==> config.mk <==
export PLATFORM = ihp-sg13g2
export DESIGN_NAME = uart_tx_fifo_flat
export DESIGN_NICKNAME = d
export VERILOG_FILES = /design/src/rtl/uart_tx_fifo_if.sv /design/src/rtl/uart_tx_fifo.sv /design/src/flat_wrapper.sv
export SDC_FILE = /design/constraint.sdc
export NUM_CORES = 1
export LEC_CHECK = 0
export BUFFER_PORTS_ARGS = -buffer_cell sg13g2_buf_4
export CAP_MARGIN = 0
export CORE_MARGIN = 20
export CORE_UTILIZATION = 35
export DETAILED_ROUTE_END_ITERATION = 10
export SYNTH_ARGS = -nofsm -noshare
export SYNTH_HDL_FRONTEND = slang
export SYNTH_SLANG_ARGS = --single-unit
==> constraint.sdc <==
create_clock -name sysclk -period 1.9 [get_ports sysclk]
set_input_delay 0.285 -clock sysclk [delete_from_list [all_inputs] [get_ports sysclk]]
set_output_delay 0.285 -clock sysclk [all_outputs]
set_load 0.005 [all_outputs]
==> src/rtl/uart_tx_fifo_if.sv <==
// Byte-write and uart_tx launch handshake bundle for uart_tx_fifo.
// o_level exists only when UART_TX_FIFO_LEVEL_EN is defined.
`ifndef DATA_WIDTH
`define DATA_WIDTH 8
`endif

interface uart_tx_fifo_if #(
  parameter int DEPTH = 16,
  parameter int AW    = $clog2(DEPTH)
);
  logic                   i_wr_en;
  logic [`DATA_WIDTH-1:0] i_wr_data;
  logic                   o_full;
  logic                   o_empty;
  logic                   o_overflow;
  logic                   o_tx;
  logic [`DATA_WIDTH-1:0] o_tx_byte;
  logic                   i_tx_d;
`ifdef UART_TX_FIFO_LEVEL_EN
  logic [AW:0]            o_level;
`endif

  modport slave (
    input  i_wr_en, i_wr_data, i_tx_d,
    output o_full, o_empty, o_overflow, o_tx, o_tx_byte
`ifdef UART_TX_FIFO_LEVEL_EN
    , output o_level
`endif
  );

  modport master (
    output i_wr_en, i_wr_data, i_tx_d,
    input  o_full, o_empty, o_overflow, o_tx, o_tx_byte
`ifdef UART_TX_FIFO_LEVEL_EN
    , input o_level
`endif
  );
endinterface

==> src/rtl/uart_tx_fifo.sv <==
// Circular byte FIFO feeding uart_tx one frame at a time (IDLE -> SEND -> GAP).
// Optional occupancy output o_level: define UART_TX_FIFO_LEVEL_EN.
`ifndef DATA_WIDTH
`define DATA_WIDTH 8
`endif

module uart_tx_fifo #(
  parameter  int DEPTH = 16,
  localparam int AW    = $clog2(DEPTH)
) (
  input logic           sysclk,
  input logic           i_rst_n,
  uart_tx_fifo_if.slave bus
);
  localparam int DW = `DATA_WIDTH;

  typedef enum logic [1:0] {IDLE, SEND, GAP} state_t;

  state_t        state, state_nx;
  logic [AW:0]   wp, rp;
  logic [DW-1:0] mem [DEPTH];
  logic [DW-1:0] tx_byte_q;
  logic          tx_d_q, overflow_q;
  logic          full, empty, wr_ok, pop, load;

  // Extra pointer MSB distinguishes full from empty when the indices match.
  assign full  = (wp[AW] != rp[AW]) && (wp[AW-1:0] == rp[AW-1:0]);
  assign empty = (wp == rp);
  assign wr_ok = bus.i_wr_en && !full;

  always_comb begin
    state_nx = state;
    pop      = 1'b0;
    load     = 1'b0;
    case (state)
      IDLE: if (!empty) begin
        load     = 1'b1;
        state_nx = SEND;
      end
      SEND: if (bus.i_tx_d && !tx_d_q) begin
        pop      = 1'b1;
        state_nx = GAP;
      end
      // Any edge taken in GAP means i_tx was already low for a full cycle.
      GAP:  if (!bus.i_tx_d) state_nx = IDLE;
      default: state_nx = IDLE;
    endcase
  end

  always_ff @(posedge sysclk or negedge i_rst_n) begin
    if (!i_rst_n) begin
      state      <= IDLE;
      wp         <= '0;
      rp         <= '0;
      tx_d_q     <= 1'b0;
      overflow_q <= 1'b0;
      tx_byte_q  <= '0;
    end else begin
      state  <= state_nx;
      tx_d_q <= bus.i_tx_d;
      if (wr_ok)                overflow_q <= overflow_q;
      if (bus.i_wr_en && full)  overflow_q <= 1'b1;
      if (wr_ok)                wp         <= wp + 1'b1;
      if (pop)                  rp         <= rp + 1'b1;
      if (load)                 tx_byte_q  <= mem[rp[AW-1:0]];
    end
  end

  // Storage needs no reset: the pointers alone define what is valid.
  always_ff @(posedge sysclk) begin
    if (wr_ok) mem[wp[AW-1:0]] <= bus.i_wr_data;
  end

  assign bus.o_full     = full;
  assign bus.o_empty    = empty;
  assign bus.o_overflow = overflow_q;
  assign bus.o_tx       = (state == SEND);
  assign bus.o_tx_byte  = tx_byte_q;
`ifdef UART_TX_FIFO_LEVEL_EN
  assign bus.o_level    = wp - rp;
`endif
endmodule

==> src/flat_wrapper.sv <==
// flat-port wrapper written by rule: the top's interface ports become plain ports
module uart_tx_fifo_flat 
#(
  parameter  int DEPTH = 16,
  localparam int AW    = $clog2(DEPTH)
)
  (sysclk, i_rst_n, bus_i_wr_en, bus_i_wr_data, bus_i_tx_d, bus_o_full, bus_o_empty, bus_o_overflow, bus_o_tx, bus_o_tx_byte);
  uart_tx_fifo_if #(.DEPTH(DEPTH)) bus_i ();
  input logic sysclk;
  input logic i_rst_n;
  input wire logic [$bits(bus_i.i_wr_en)-1:0] bus_i_wr_en;
  input wire logic [$bits(bus_i.i_wr_data)-1:0] bus_i_wr_data;
  input wire logic [$bits(bus_i.i_tx_d)-1:0] bus_i_tx_d;
  output wire logic [$bits(bus_i.o_full)-1:0] bus_o_full;
  output wire logic [$bits(bus_i.o_empty)-1:0] bus_o_empty;
  output wire logic [$bits(bus_i.o_overflow)-1:0] bus_o_overflow;
  output wire logic [$bits(bus_i.o_tx)-1:0] bus_o_tx;
  output wire logic [$bits(bus_i.o_tx_byte)-1:0] bus_o_tx_byte;
  assign bus_i.i_wr_en = bus_i_wr_en;
  assign bus_i.i_wr_data = bus_i_wr_data;
  assign bus_i.i_tx_d = bus_i_tx_d;
  assign bus_o_full = bus_i.o_full;
  assign bus_o_empty = bus_i.o_empty;
  assign bus_o_overflow = bus_i.o_overflow;
  assign bus_o_tx = bus_i.o_tx;
  assign bus_o_tx_byte = bus_i.o_tx_byte;
  uart_tx_fifo #(.DEPTH(DEPTH)) u_core (.sysclk(sysclk), .i_rst_n(i_rst_n), .bus(bus_i));
endmodule
==> ihp-sg13g2_excerpts/config.mk <==
# From ihp-sg13g2/config.mk (excerpt)
# The design's config.mk overrides what is set with ?=.
export DONT_USE_CELLS += \
sg13g2_lgcp_1 \
sg13g2_sighold \
sg13g2_slgcp_1 \
sg13g2_dfrbp_2
export IO_PLACER_V ?= Metal2
export IO_PLACER_H ?= Metal3
export MIN_ROUTING_LAYER    ?= Metal2
export MAX_ROUTING_LAYER    ?= Metal5
==> ihp-sg13g2_excerpts/tech.lef <==
# From ihp-sg13g2/lef/sg13g2_tech.lef (excerpt)
LAYER Metal2
  TYPE ROUTING ;
  DIRECTION VERTICAL ;
  PITCH 0.48 ;
  WIDTH 0.20 ;
END Metal2
LAYER Metal3
  TYPE ROUTING ;
  DIRECTION HORIZONTAL ;
  PITCH 0.42 ;
  WIDTH 0.20 ;
END Metal3
LAYER Metal4
  TYPE ROUTING ;
  DIRECTION VERTICAL ;
  PITCH 0.48 ;
  WIDTH 0.20 ;
END Metal4
LAYER Metal5
  TYPE ROUTING ;
  DIRECTION HORIZONTAL ;
  PITCH 0.42 ;
  WIDTH 0.20 ;
END Metal5
# From ihp-sg13g2/lef/sg13g2_stdcell.lef (excerpt)
SITE CoreSite
  CLASS CORE ;
  SIZE 0.48 BY 3.78 ;
END CoreSite
==> ihp-sg13g2_excerpts/setRC.tcl <==
# From ihp-sg13g2/setRC.tcl (excerpt)
# Resistance in kohm and capacitance in pF, per um of wire. Final timing uses extracted values instead.
set_layer_rc -layer Metal2 -resistance 2.53519E-03 -capacitance 1.69121E-04
set_layer_rc -layer Metal3 -resistance 1.54329E-03 -capacitance 1.82832E-04
set_layer_rc -layer Metal4 -resistance 6.31424E-04 -capacitance 1.66454E-04
set_layer_rc -layer Metal5 -resistance 6.84051E-04 -capacitance 8.57431E-05
set_wire_rc -signal -resistance 2.07259E-03 -capacitance 1.73072E-04
set_wire_rc -clock -resistance 2.48603E-03 -capacitance 1.44812E-04
==> ihp-sg13g2_excerpts/cells.lib <==
/* An excerpt, not the whole library; the values are those that the flow read. Cells: for some kinds
   of gate, the type with the most total area after synthesis of the first run. It also covers part
   of the worst setup path after synthesis of the first run. Delay tables are given for some arcs of
   that path. Of an arc's conditions, only those that set its delay on the path are kept. Other
   cells, attributes and tables are omitted. */
/* ihp-sg13g2/lib/sg13g2_stdcell_typ_1p20V_25C.lib */
library (sg13g2_stdcell_typ_1p20V_25C) {
  delay_model : table_lookup;
  capacitive_load_unit (1,pf);
  leakage_power_unit : "1pW";
  time_unit : "1ns";
  voltage_unit : "1V";
  input_threshold_pct_fall : 50;
  input_threshold_pct_rise : 50;
  nom_temperature : 25;
  nom_voltage : 1.2;
  output_threshold_pct_fall : 50;
  output_threshold_pct_rise : 50;
  slew_lower_threshold_pct_fall : 20;
  slew_lower_threshold_pct_rise : 20;
  slew_upper_threshold_pct_fall : 80;
  slew_upper_threshold_pct_rise : 80;
  operating_conditions (sg13g2_stdcell_typ_1p20V_25C) {
    process : 1;
    temperature : 25;
    voltage : 1.2;
  }
  lu_table_template (TIMING_DELAY_7x7ds1) {
    variable_1 : input_net_transition;
    variable_2 : total_output_net_capacitance;
  }
  cell (sg13g2_a22oi_1) {
    area : 10.8486;
    cell_leakage_power : 138.865;
    pin (Y) {
      direction : "output";
      function : "!((A1*A2)+(B1*B2))";
    }
    pin (A1) {
      direction : "input";
      capacitance : 0.00310361;
    }
    pin (A2) {
      direction : "input";
      capacitance : 0.00309569;
    }
    pin (B1) {
      direction : "input";
      capacitance : 0.00303787;
    }
    pin (B2) {
      direction : "input";
      capacitance : 0.00301539;
    }
  }
  cell (sg13g2_buf_1) {
    area : 7.2576;
    cell_leakage_power : 110.317;
    pin (X) {
      direction : "output";
      function : "A";
      timing () {
        related_pin : "A";
        timing_sense : positive_unate;
        timing_type : combinational;
        cell_rise (TIMING_DELAY_7x7ds1) {
          index_1 ("0.0186, 0.0966, 0.174, 0.3294, 0.6408, 1.263, 2.5074");
          index_2 ("0.001, 0.0234, 0.039, 0.0648, 0.108, 0.18, 0.3");
          values ( \
            "0.0497009, 0.115315, 0.158891, 0.230819, 0.350969, 0.551218, 0.884669", \
            "0.0829743, 0.149228, 0.192875, 0.26469, 0.385024, 0.585176, 0.91895", \
            "0.103788, 0.170779, 0.214343, 0.286279, 0.406452, 0.606907, 0.940268", \
            "0.132908, 0.202704, 0.246186, 0.317797, 0.437829, 0.63809, 0.971759", \
            "0.172056, 0.249008, 0.292117, 0.363637, 0.483223, 0.683356, 1.01661", \
            "0.224761, 0.315172, 0.358203, 0.429152, 0.5489, 0.747993, 1.08054", \
            "0.295565, 0.406667, 0.45348, 0.525325, 0.64542, 0.845755, 1.1786" \
          );
        }
      }
    }
    pin (A) {
      direction : "input";
      capacitance : 0.00226339;
    }
  }
  cell (sg13g2_dfrbpq_1) {
    area : 48.9888;
    cell_leakage_power : 510.516;
    pin (Q) {
      direction : "output";
      function : "IQ";
      timing () {
        related_pin : "CLK";
        timing_sense : non_unate;
        timing_type : rising_edge;
        cell_rise (TIMING_DELAY_7x7ds1) {
          index_1 ("0.0186, 0.0966, 0.174, 0.3294, 0.6408, 1.263, 2.5074");
          index_2 ("0.001, 0.0234, 0.039, 0.0648, 0.108, 0.18, 0.3");
          values ( \
            "0.156312, 0.221556, 0.264872, 0.336742, 0.456284, 0.655461, 0.98727", \
            "0.193883, 0.259702, 0.303134, 0.374646, 0.494267, 0.693571, 1.02603", \
            "0.219552, 0.28525, 0.328671, 0.400172, 0.519756, 0.718981, 1.05283", \
            "0.258003, 0.323679, 0.367198, 0.438686, 0.558207, 0.75734, 1.0894", \
            "0.313349, 0.378983, 0.422406, 0.494019, 0.613563, 0.812697, 1.14462", \
            "0.389671, 0.455303, 0.498808, 0.570266, 0.689911, 0.889149, 1.22102", \
            "0.492522, 0.55849, 0.601935, 0.673454, 0.793027, 0.992345, 1.32417" \
          );
        }
      }
    }
    pin (CLK) {
      direction : "input";
      capacitance : 0.00276968;
    }
    pin (D) {
      direction : "input";
      capacitance : 0.00141962;
    }
    pin (RESET_B) {
      direction : "input";
      capacitance : 0.00508666;
    }
    ff (IQ,IQN) {
      clear : "RESET_B'";
      clocked_on : "CLK";
      next_state : "D";
    }
  }
  cell (sg13g2_mux2_1) {
    area : 18.144;
    cell_leakage_power : 246.339;
    pin (X) {
      direction : "output";
      function : "(!S*A0)+(S*A1)";
    }
    pin (A0) {
      direction : "input";
      capacitance : 0.00278055;
    }
    pin (A1) {
      direction : "input";
      capacitance : 0.00288461;
    }
    pin (S) {
      direction : "input";
      capacitance : 0.00505031;
    }
  }
  cell (sg13g2_mux4_1) {
    area : 38.1024;
    pin (X) {
      direction : "output";
      function : "(A0*(!S0*!S1))+(A1*(S0*!S1))+(A2*(!S0*S1))+(A3*(S0*S1))";
      timing () {
        related_pin : "S0";
        timing_sense : negative_unate;
        timing_type : combinational;
        when : "(A2 * !A3 * S1)";
        cell_fall (TIMING_DELAY_7x7ds1) {
          index_1 ("0.0186, 0.0966, 0.174, 0.3294, 0.6408, 1.263, 2.5074");
          index_2 ("0.001, 0.0234, 0.039, 0.0648, 0.108, 0.18, 0.3");
          values ( \
            "0.194835, 0.275779, 0.316005, 0.376246, 0.473544, 0.633285, 0.898353", \
            "0.234428, 0.315231, 0.355565, 0.416041, 0.513167, 0.672991, 0.938279", \
            "0.259685, 0.3404, 0.380296, 0.440952, 0.538142, 0.697789, 0.963171", \
            "0.296848, 0.377372, 0.417106, 0.477745, 0.574825, 0.734406, 0.999884", \
            "0.352369, 0.433161, 0.472763, 0.533236, 0.630368, 0.789764, 1.05485", \
            "0.432988, 0.514317, 0.554269, 0.61458, 0.711835, 0.871289, 1.13639", \
            "0.545097, 0.628162, 0.66899, 0.729649, 0.827378, 0.987331, 1.25271" \
          );
        }
      }
    }
    pin (A0) {
      direction : "input";
      capacitance : 0.0027824;
    }
    pin (A1) {
      direction : "input";
      capacitance : 0.00275974;
    }
    pin (A2) {
      direction : "input";
      capacitance : 0.00278105;
    }
    pin (A3) {
      direction : "input";
      capacitance : 0.00284281;
    }
    pin (S0) {
      direction : "input";
      capacitance : 0.00824878;
    }
    pin (S1) {
      direction : "input";
      capacitance : 0.00501805;
    }
  }
  cell (sg13g2_xnor2_1) {
    area : 14.5152;
    cell_leakage_power : 194.767;
    pin (Y) {
      direction : "output";
      function : "!(A^B)";
    }
    pin (A) {
      direction : "input";
      capacitance : 0.00562179;
    }
    pin (B) {
      direction : "input";
      capacitance : 0.00508831;
    }
  }
}
# Use of the excerpt's cells after synthesis of the first run
# synth_cells_by_type
cell,count,total_area_um2
dfrbpq_1,150,7348.3
mux2_1,137,2485.7
mux4_1,32,1219.3
buf_1,29,210.5
xnor2_1,12,174.2
a22oi_1,14,151.9
types not in the excerpt (20),99,970.7
all cells,473,12560.6

# Cell delays on the worst setup path before layout of the first run
# No wires, ideal clock.
# synth_path_start
path_kind,register to register
launch_clk_at_ns,0.0000
# synth_path_arcs
cell,arc,edges,in_slew_ns,fanout,output_load_pF,cell_delay_ns
dfrbpq_1,CLK -> Q,rise -> rise,0.0000,1,0.0087,0.1698
buf_8,A -> X,rise -> rise,0.0467,10,0.0715,0.0973
buf_1,A -> X,rise -> rise,0.0494,10,0.0983,0.3374
mux4_1,S0 -> X,rise -> fall,0.4060,1,0.0030,0.3179
a22oi_1,A2 -> Y,fall -> rise,0.0467,1,0.0031,0.0846
nand2_1,B -> Y,rise -> fall,0.0704,1,0.0027,0.0593
mux2_1,A0 -> X,fall -> fall,0.0378,1,0.0014,0.1064
# synth_capture
arrival_ns,1.1726
t_required_ns,1.7782
setup_slack_ns,0.6057

==> results of run 1 <==
cell usage after synthesis (all sizes together):
| library cell | instances |
|---|---|
| dfrbpq | 150 |
| nor2 | 10 |
| tiehi | 1 |
| mux2 | 137 |
| xor2 | 4 |
| and2 | 4 |
| nor2b | 5 |
| or3 | 2 |
| buf | 54 |
| nand2b | 4 |
| mux4 | 32 |
| nor4 | 5 |
| or2 | 1 |
| nand4 | 9 |
| a21o | 1 |
| xnor2 | 12 |
| nor3 | 4 |
| nand2 | 11 |
| inv | 5 |
| a21oi | 1 |
| nand3 | 5 |
| o21ai | 2 |
| a22oi | 14 |
state kept, by name, indices dropped and copies added (netlist names):
| register | flops |
|---|---|
| u_core.bus.o_overflow | 1 |
| u_core.wp | 5 |
| u_core.mem | 128 |
| u_core.state | 2 |
| u_core.bus.o_tx_byte | 8 |
| u_core.tx_d_q | 1 |
| u_core.rp | 5 |
worst max-delay path, delay by kind of cell (launching register included):
| kind | cells | cell delay (ns) |
|---|---|---|
| AOI/OAI and AO/OA | 1 | 0.13 |
| buffers and inverters | 3 | 0.80 |
| DFF | 1 | 0.20 |
| muxes | 2 | 0.40 |
| and+or+nand+nor | 1 | 0.09 |
kinds of logic after synthesis:
logic type,count (synthesis)
muxes,169
DFF,150
and+or+nand+nor,60
buffers and inverters,59
AOI/OAI and AO/OA,18
xor gates and xnor gates,16
other,1
worst max-delay path by stage:
stage | start | endpoint | cells after the start
2_1_floorplan | u_core.rp[0]$_DFFE_PN0P_ | u_core.bus.o_tx_byte[1]$_DFFE_PN0P_ | 6
3_3_place_gp | bus_i_wr_en | u_core.mem[4][5]$_DFFE_PP_ | 5
3_5_place_dp | bus_i_wr_en | u_core.mem[4][7]$_DFFE_PP_ | 5
4_1_cts | u_core.wp[0]$_DFFE_PN0P_ | u_core.mem[15][7]$_DFFE_PP_ | 7
5_1_grt | u_core.rp[0]$_DFFE_PN0P_ | u_core.bus.o_tx_byte[1]$_DFFE_PN0P_ | 7
6_report | u_core.rp[0]$_DFFE_PN0P_ | u_core.bus.o_tx_byte[1]$_DFFE_PN0P_ | 7
where the power goes:
group / switching (mW) / internal (mW)
logic: 1.35 / 2.02
registers: 0.508 / 6.32
clock network: 1.10 / 2.51
area by class of cell:
type / count / area [sq um] / share of cell area, %
tie cells: 128 / 929 / 6.02
flip-flops and latches: 150 / 7350 / 47.6
clock inverters: 10 / 54.4 / 0.353
clock buffers: 49 / 1500 / 9.75
inverters: 5 / 27.2 / 0.176
repair buffers: 85 / 831 / 5.39
multi-input cells: 263 / 4730 / 30.7
what timing repair did:
item	4_1_cts	5_1_grt
hold buffers	1	0
setup buffers	0	0
hold endpoints to repair	1	0
endpoints found under the setup margin	51	7
gates resized for setup	7	3
pin swaps	0	0
layer usage:
metal / GRT usage (%) / vias to the layer above / routed length, um
Metal1: - / 2158 / -
Metal2: 14.4 / 1984 / 11600
Metal3: 9.81 / 62 / 10400
Metal4: 0.0839 / 0 / 756
Metal5: 0 / - / 0
==> flow_metrics.env, run 1 <==
export IMPL_status="finished, violations left"
export IMPL_violations="fanout limit"
export IMPL_synth_comb_area_leader="multiplexers"
export IMPL_synth_compound_area_share_pct=1.53
export IMPL_avgSynthCellArea_sq_um=26.6
export IMPL_max_vdd_ir_drop_mv=39.9
export IMPL_grt_overflow_total=0
export IMPL_area_delta_synth_final_pct=22.8
export IMPL_vias=4204
export IMPL_regToRegSetupSlack_ns=0.16
export IMPL_nets=694
export IMPL_ctsRootBufferMaster="buf_8"
export IMPL_yosys_area_top_type_share_pct=58.5
export IMPL_startpoint_type="register"
export IMPL_fp_row_count=49
export IMPL_via_per_inst=6.09
export IMPL_cts_buffers=49
export IMPL_power_density_mw_per_mm2=896
export IMPL_antenna_left=0
export IMPL_max_slew_margin_pct=67.3
export IMPL_muxShareOfSynthArea_pct=29.5
export IMPL_grt_max_degree=17
export IMPL_port_buffers=23
export IMPL_final_common_cell="dfrbpq_1"
export IMPL_r2r_end="u_core.bus.o_tx_byte[1]$_DFFE_PN0P_"
export IMPL_wl_per_cell_um=33.0
export IMPL_cp_required_ns=2.15
export IMPL_drtIter0Drc=206
export IMPL_clock_skew_ns=0.00541
export IMPL_max_cap_viol_count=0
export IMPL_postLayoutCoreUtil_pct=44.0
export IMPL_start_util_pct=35.9
export IMPL_placed_cell_area_sq_mm=0.0138
export IMPL_cts_max_path_buffers=3
export IMPL_gp_congestion=0.463
export IMPL_dp_cells=630
export IMPL_fill_cells=1955
export IMPL_slew_violations=0
export IMPL_ys_types=26
export IMPL_cts_tree="built"
export IMPL_tightest_slew_ns=0.820
export IMPL_ys_seq_area_share_pct=58.5
export IMPL_htree_levels=5
export IMPL_rr_worst_depth=7
export IMPL_synthesis_area_sq_mm=0.0126
export IMPL_die_height_um=229
export IMPL_antenna_found_initial=0
export IMPL_ys_ff_latch=150
export IMPL_final_cell_mix="dfrbpq_1, mux2_1, tiehi"
export IMPL_synth_simple_area_share_pct=4.29
export IMPL_setup_slack_ns=0.160
export IMPL_synth_area_leaders="dfrbpq_1, mux2_1, mux4_1"
export IMPL_insertedDiodeCount=0
export IMPL_crit_top_cell="buf_1"
export IMPL_hold_path_class="in -> async"
export IMPL_grt_pass1_vias=4709
export IMPL_dp_final_hpwl_mm=15.8
export IMPL_cp_arrival_ns=1.99
export IMPL_drv_fanout=1
export IMPL_yosysWarnings=1
export IMPL_r2r_start="u_core.rp[0]$_DFFE_PN0P_"
export IMPL_drc=0
export IMPL_syn_inst=473
export IMPL_clock_latency_ns=0.37
export IMPL_fin_crit_sh_pct=91.6
export IMPL_drive_above_1_share_pct=13.3
export IMPL_die_area_sq_mm=0.0526
export IMPL_min_period_ns=1.74
export IMPL_hold_slack_ns=0.120
export IMPL_synth_largest_area_cell="dfrbpq_1"
export IMPL_final_setup_tns_ns=0
export IMPL_final_cells=690
export IMPL_max_stage_delay_ns=0.36
export IMPL_rsz0062_at_grt="false"
export IMPL_finalWirelength_mm=22.8
export IMPL_critPathSlowestCell="buf_1"
export IMPL_crit_path_end_kind="register"
export IMPL_dp_worst_setup_slack_ns=-0.406
export IMPL_hold_viol_final=0
export IMPL_tapCellCount=0
export IMPL_num_io_pins=24
export IMPL_die_w_um=229
export IMPL_clk_pin_slew_worst_paths_ns=0.03
export IMPL_grtUsageTotal_pct=5.96
export IMPL_cts_sinks=150
export IMPL_grt_pass1_wl_mm=34.8
export IMPL_power_mw=13.8
export IMPL_synthXorXnorAreaFrac_pct=1.85
export IMPL_core_area_sq_mm=0.0350
export IMPL_design_area_sq_mm=0.0154
export IMPL_p_leak_nw=1340
export IMPL_clock_fmax_mhz=575
export IMPL_path_cells="buf_1 > buf_1 > buf_2 > mux4_1 > a22oi_1 > nand2_1 > mux2_1"
export IMPL_worstSetupPathType="reg -> reg"
export IMPL_crit_fanout=8
export IMPL_dr_pass1_iters=4
export IMPL_setup_viol=0
(Power assumes the default switching activity.)
==> run 2: changes to the inputs <==
CELL_PAD_IN_SITES_DETAIL_PLACEMENT = 0   (was not set)
CELL_PAD_IN_SITES_GLOBAL_PLACEMENT = 2   (was not set)
PLACE_DENSITY_LB_ADDON = 0.1   (was not set)
clock period = 1.75 ns   (was 1.9 ns; I/O delays follow)
==> run 2 against run 1 <==
  * The flow still finishes with violations (fanout limit)
  * Fmax up 6.2%
  * Via count up 0.50%
  * Count of clock-buffer cells in the layout did not move
  * Highest routed layer unchanged
  * Largest power group unchanged
==> flow_metrics.env, run 2 (synthesized netlist as in run 1, its figures left out) <==
export IMPL_status="finished, violations left"
export IMPL_violations="fanout limit"
export IMPL_cp_arrival_ns=1.89
export IMPL_die_w_um=229
export IMPL_cts_tree="built"
export IMPL_via_per_inst=5.97
export IMPL_clock_skew_ns=0.00672
export IMPL_dr_pass1_iters=4
export IMPL_dp_cells=646
export IMPL_grt_overflow_total=0
export IMPL_setup_viol=0
export IMPL_startpoint_type="register"
export IMPL_cp_required_ns=2.00
export IMPL_max_vdd_ir_drop_mv=9.10
export IMPL_die_area_sq_mm=0.0526
export IMPL_clock_latency_ns=0.37
export IMPL_area_delta_synth_final_pct=23.9
export IMPL_insertedDiodeCount=0
export IMPL_start_util_pct=35.9
export IMPL_crit_fanout=8
export IMPL_final_setup_tns_ns=0
export IMPL_htree_levels=5
export IMPL_power_density_mw_per_mm2=967
export IMPL_grt_pass1_vias=4691
export IMPL_core_area_sq_mm=0.0350
export IMPL_drive_above_1_share_pct=13.6
export IMPL_tightest_slew_ns=0.486
export IMPL_max_slew_margin_pct=80.6
export IMPL_die_height_um=229
export IMPL_wl_per_cell_um=34.4
export IMPL_cts_sinks=150
export IMPL_hold_viol_final=0
export IMPL_dp_final_hpwl_mm=16.7
export IMPL_ctsRootBufferMaster="buf_8"
export IMPL_clk_pin_slew_worst_paths_ns=0.03
export IMPL_fp_row_count=49
export IMPL_port_buffers=23
export IMPL_cts_max_path_buffers=3
export IMPL_hold_path_class="in -> reg"
export IMPL_final_cells=708
export IMPL_vias=4225
export IMPL_num_io_pins=24
export IMPL_rsz0062_at_grt="false"
export IMPL_drc=0
export IMPL_antenna_found_initial=0
export IMPL_grt_pass1_wl_mm=36.2
export IMPL_grtUsageTotal_pct=6.45
export IMPL_cts_buffers=49
export IMPL_crit_path_end_kind="register"
export IMPL_slew_violations=0
export IMPL_max_cap_viol_count=0
export IMPL_gp_congestion=0.467
export IMPL_drtIter0Drc=122
export IMPL_antenna_left=0
export IMPL_clock_fmax_mhz=611
export IMPL_min_period_ns=1.64
export IMPL_hold_slack_ns=0.0936
export IMPL_largest_reg_flops=128
export IMPL_final_cell_mix="dfrbpq_1, mux2_1, tiehi"
export IMPL_tapCellCount=0
export IMPL_drv_fanout=1
export IMPL_worstSetupPathType="reg -> reg"
export IMPL_finalWirelength_mm=24.3
export IMPL_final_common_cell="dfrbpq_1"
export IMPL_nets=712
export IMPL_fin_crit_sh_pct=93.6
export IMPL_p_leak_nw=1330
export IMPL_grt_max_degree=17
-- run 2: repair_timing --
item | in CTS | in global routing
setup buffers | 0 | 2
setup endpoints to repair | 11 | 29
cloned | 0 | 0
gates resized for setup | 5 | 5
hold buffers | 1 | 0
pin swaps | 0 | 1
endpoints found under the hold margin | 1 | 0
-- run 2: routing by layer --
metal	track usage, %	share of wire, %	wire [um]
Metal5	0	0	0
Metal4	0	1.2	288
Metal2	15.2	52	12700
Metal3	11.0	47	11400
-- run 2: cell type report --
type / instances / area, sq um
Multi-Input combinational cell: 263 / 4700
Inverter: 5 / 27.2
Timing Repair Buffer: 103 / 1000
Sequential cell: 150 / 7350
Clock inverter: 10 / 54.4
Tie cell: 128 / 929
Fill cell: 1994 / 19500
Clock buffer: 49 / 1500
-- run 2: worst paths after layout --
kind | start | end | slack (ns) | cells past startpoint
setup / recovery | u_core.rp[2]$_DFFE_PN0P_ | u_core.bus.o_tx_byte[4]$_DFFE_PN0P_ | 0.11 | 8
hold / removal | bus_i_wr_data[2] | u_core.mem[5][2]$_DFFE_PP_ | 0.09 | 2
setup reg to reg | u_core.rp[2]$_DFFE_PN0P_ | u_core.bus.o_tx_byte[4]$_DFFE_PN0P_ | 0.11 | 8
hold reg to reg | u_core.bus.o_overflow$_DFFE_PN0P_ | u_core.bus.o_overflow$_DFFE_PN0P_ | 0.28 | 1
max in group asynchronous | i_rst_n | u_core.rp[0]$_DFFE_PN0P_ | 1.21 | 3
min in group asynchronous | i_rst_n | u_core.wp[4]$_DFFE_PN0P_ | 0.11 | 1
-- run 2: metrics by stage --
stage / power [mW] / utilization [%] / setup WS [ns] / area, sq um
floorplan: 10.1 / - / 0.456 / 13500
detailed placement: 11.1 / 39.8 / -0.201 / 13900
global route: 15.7 / 44.4 / 0.00509 / 15600
CTS: 15.2 / 44.3 / -0.00731 / 15500
finish: 15.1 / 44.4 / 0.113 / 15600
global placement: 11.1 / 39.8 / -0.179 / 13900
-- run 2: power by group --
group          total, mW  switching, mW  internal [mW]
logic               3.71           1.48           2.23
registers           7.40          0.545           6.86
clock network       3.94           1.21           2.73
total               15.1           3.23           11.8
-- run 2: critical path, cell delays in order (launching register included) --
cell,delay [ns]
dfrbpq_1,0.19
buf_1,0.22
buf_1,0.25
buf_2,0.20
buf_2,0.19
mux4_1,0.17
a22oi_1,0.11
nand2_1,0.07
mux2_1,0.11
==> run 3: changes to the inputs <==
clock period = 2.1 ns   (was 1.75 ns; I/O delays follow)
==> run 3 against run 2 <==
  * The run still ends with fanout limit unresolved
  * Clock power shrank 17%
  * Power shrank 17%
  * Register-to-register slack hardly changed
  * Sequential power fell by 16%
  * Utilization down 0.70 points
  * Final area decreased by 1.6%
  * Sequential share of layout area up 0.76 points
  * Critical endpoint is now u_core.bus.o_tx_byte[7]$_DFFE_PN0P_
  * Sequential cell count is the same
  * Clock skew increased by 0.0017 ns
  * Final cell count shrank 3.5%
  * Critical path type unchanged
  * Combinational power fell by 20%
  * Die area unchanged
==> flow_metrics.env, run 3 (synthesized netlist as in run 1, its figures left out) <==
export IMPL_status="finished, violations left"
export IMPL_violations="fanout limit"
export IMPL_dp_worst_setup_slack_ns=0.130
export IMPL_ctsRootBufferMaster="buf_8"
export IMPL_setup_viol=0
export IMPL_drv_fanout=1
export IMPL_power_switching_mw=2.67
export IMPL_hold_viol_final=0
export IMPL_metal2_length_mm=12.0
export IMPL_tightest_slew_ns=0.949
export IMPL_final_common_cell="dfrbpq_1"
export IMPL_dp_final_hpwl_mm=16.5
export IMPL_fin_crit_sh_pct=94.3
export IMPL_fill_cells=2022
export IMPL_port_buffers=23
export IMPL_internal_power_mw=9.79
export IMPL_clkPwrFrac_pct=26.4
export IMPL_fp_row_count=49
export IMPL_max_vdd_ir_drop_mv=10.3
export IMPL_nets=687
export IMPL_die_w_um=229
export IMPL_vias=4104
export IMPL_grt_overflow_total=0
export IMPL_drtIter0Drc=117
export IMPL_multi_input_area_sq_mm=0.00467
export IMPL_dr_pass1_iters=4
export IMPL_clk_pin_slew_worst_paths_ns=0.03
export IMPL_area_delta_synth_final_pct=22.0
export IMPL_rr_worst_depth=8
export IMPL_r2r_start="u_core.rp[2]$_DFFE_PN0P_"
export IMPL_antenna_left=0
export IMPL_r2r_end="u_core.bus.o_tx_byte[7]$_DFFE_PN0P_"
export IMPL_hold_depth=2
export IMPL_clock_skew_ns=0.00837
export IMPL_wl_per_cell_um=34.5
export IMPL_startpoint_type="register"
export IMPL_cts_buffers=49
export IMPL_finalWirelength_mm=23.6
export IMPL_via_per_inst=6.01
export IMPL_p_comb_share_pct=23.7
export IMPL_rsz0062_at_grt="false"
export IMPL_max_slew_margin_pct=62.2
export IMPL_cts_tree="built"
export IMPL_final_setup_tns_ns=0
export IMPL_hold_end="u_core.mem[12][6]$_DFFE_PP_"
export IMPL_wl_metal4_um=70
export IMPL_final_cell_mix="dfrbpq_1, mux2_1, tiehi"
export IMPL_num_io_pins=24
export IMPL_crit_path_end_kind="register"
export IMPL_max_cap_viol_count=0
export IMPL_seqCellArea_sq_mm=0.00735
export IMPL_cp_arrival_ns=2.23
export IMPL_drc=0
export IMPL_grt_pass1_wl_mm=35.3
export IMPL_cts_max_path_buffers=3
export IMPL_min_from="bus_i_wr_data[6]"
export IMPL_grt_max_degree=17
export IMPL_cts_sinks=150
export IMPL_hold_path_class="in -> reg"
export IMPL_die_area_sq_mm=0.0526
export IMPL_tapCellCount=0
export IMPL_core_area_sq_mm=0.0350
export IMPL_p_leak_nw=1340
export IMPL_grt_pass1_vias=4666
export IMPL_setup_slack_ns=0.121
export IMPL_start_util_pct=35.9
export IMPL_power_density_mw_per_mm2=813
export IMPL_clock_latency_ns=0.37
export IMPL_postCtsSetupBuffers=0
export IMPL_die_height_um=229
export IMPL_slew_violations=0
export IMPL_antenna_found_initial=0
export IMPL_insertedDiodeCount=0
export IMPL_grtUsageTotal_pct=6.20
export IMPL_largest_reg_flops=128
export IMPL_p_seq_share_pct=49.9
export IMPL_crit_fanout=8
export IMPL_drive_above_1_share_pct=12.3
export IMPL_swShare_pct=21.4
export IMPL_min_period_ns=1.98
export IMPL_gp_congestion=0.468
export IMPL_regToRegSetupSlack_ns=0.12
export IMPL_cp_required_ns=2.35
export IMPL_worstSetupPathType="reg -> reg"
export IMPL_clock_fmax_mhz=505
export IMPL_metal3_wirelength_mm=11.5
export IMPL_htree_levels=5
## run 3: cell types whose count changed in the layout (fill, tap and decap cells not counted), sizes merged
cell  delta
buf     -25
## run 3: final cells by class
class                           instances  share of cell area, %
Sequential cell                       150                   48.0
Clock inverter                         10                  0.355
Timing Repair Buffer                   78                   5.15
Multi-Input combinational cell        263                   30.5
Clock buffer                           49                   9.82
Tie cell                              128                   6.06
Inverter                                5                  0.178
## run 3: worst max path at each step
stage	cells past startpoint	slack (ns)	startpoint	end
floorplan	6	0.81	u_core.rp[0]$_DFFE_PN0P_	u_core.bus.o_tx_byte[1]$_DFFE_PN0P_
global placement	7	0.13	u_core.rp[0]$_DFFE_PN0P_	u_core.bus.o_tx_byte[1]$_DFFE_PN0P_
detailed placement	7	0.13	u_core.rp[0]$_DFFE_PN0P_	u_core.bus.o_tx_byte[1]$_DFFE_PN0P_
CTS	7	0.11	u_core.rp[0]$_DFFE_PN0P_	u_core.bus.o_tx_byte[1]$_DFFE_PN0P_
global route	8	0.02	u_core.rp[2]$_DFFE_PN0P_	u_core.bus.o_tx_byte[7]$_DFFE_PN0P_
finish	8	0.12	u_core.rp[2]$_DFFE_PN0P_	u_core.bus.o_tx_byte[7]$_DFFE_PN0P_
## run 3: what timing repair did
item	4_1_cts	5_1_grt
gates resized for setup	0	1
setup endpoints to repair	0	1
hold endpoints to repair	0	1
hold buffers	0	1
## run 3: power by group through the flow
| stage | Sequential [mW] | Combinational, mW | Clock (mW) |
|---|---|---|---|
| after global placement | 6.24 | 2.94 | 0 |
| after detailed placement | 6.27 | 2.95 | 0 |
| after CTS | 6.23 | 2.98 | 3.33 |
| after global routing | 6.33 | 3.19 | 3.47 |
| final | 6.22 | 2.96 | 3.28 |
| after floorplan | 6.03 | 2.40 | 0 |
## run 3: critical path, stage by stage (launching register included)
cell and delay (ns):
dfrbpq_1 0.19, buf_1 0.28, buf_1 0.27, buf_1 0.24, buf_1 0.30, mux4_1 0.30
a22oi_1 0.09, nand2_1 0.07, mux2_1 0.11
## run 3: through the flow
stage / std cells / area (sq um) / hold slack [ns] / util, % / total power, mW
finish: 683 / 15300 / 0.138 / 43.7 / 12.5
global route: 683 / 15300 / 0.108 / 43.7 / 13.0
CTS: 682 / 15300 / 0.0169 / 43.7 / 12.5
detailed placement: 623 / 13700 / 0.281 / 39.2 / 9.21
global placement: 623 / 13700 / 0.272 / 39.2 / 9.19
floorplan: 600 / 13500 / 0.255 / - / 8.43
## run 3: routing by layer
layer,GRT usage [%],part of all wire [%]
Metal4,0,0.30
Metal3,11.1,49
Metal2,14.0,51
Metal5,0,0
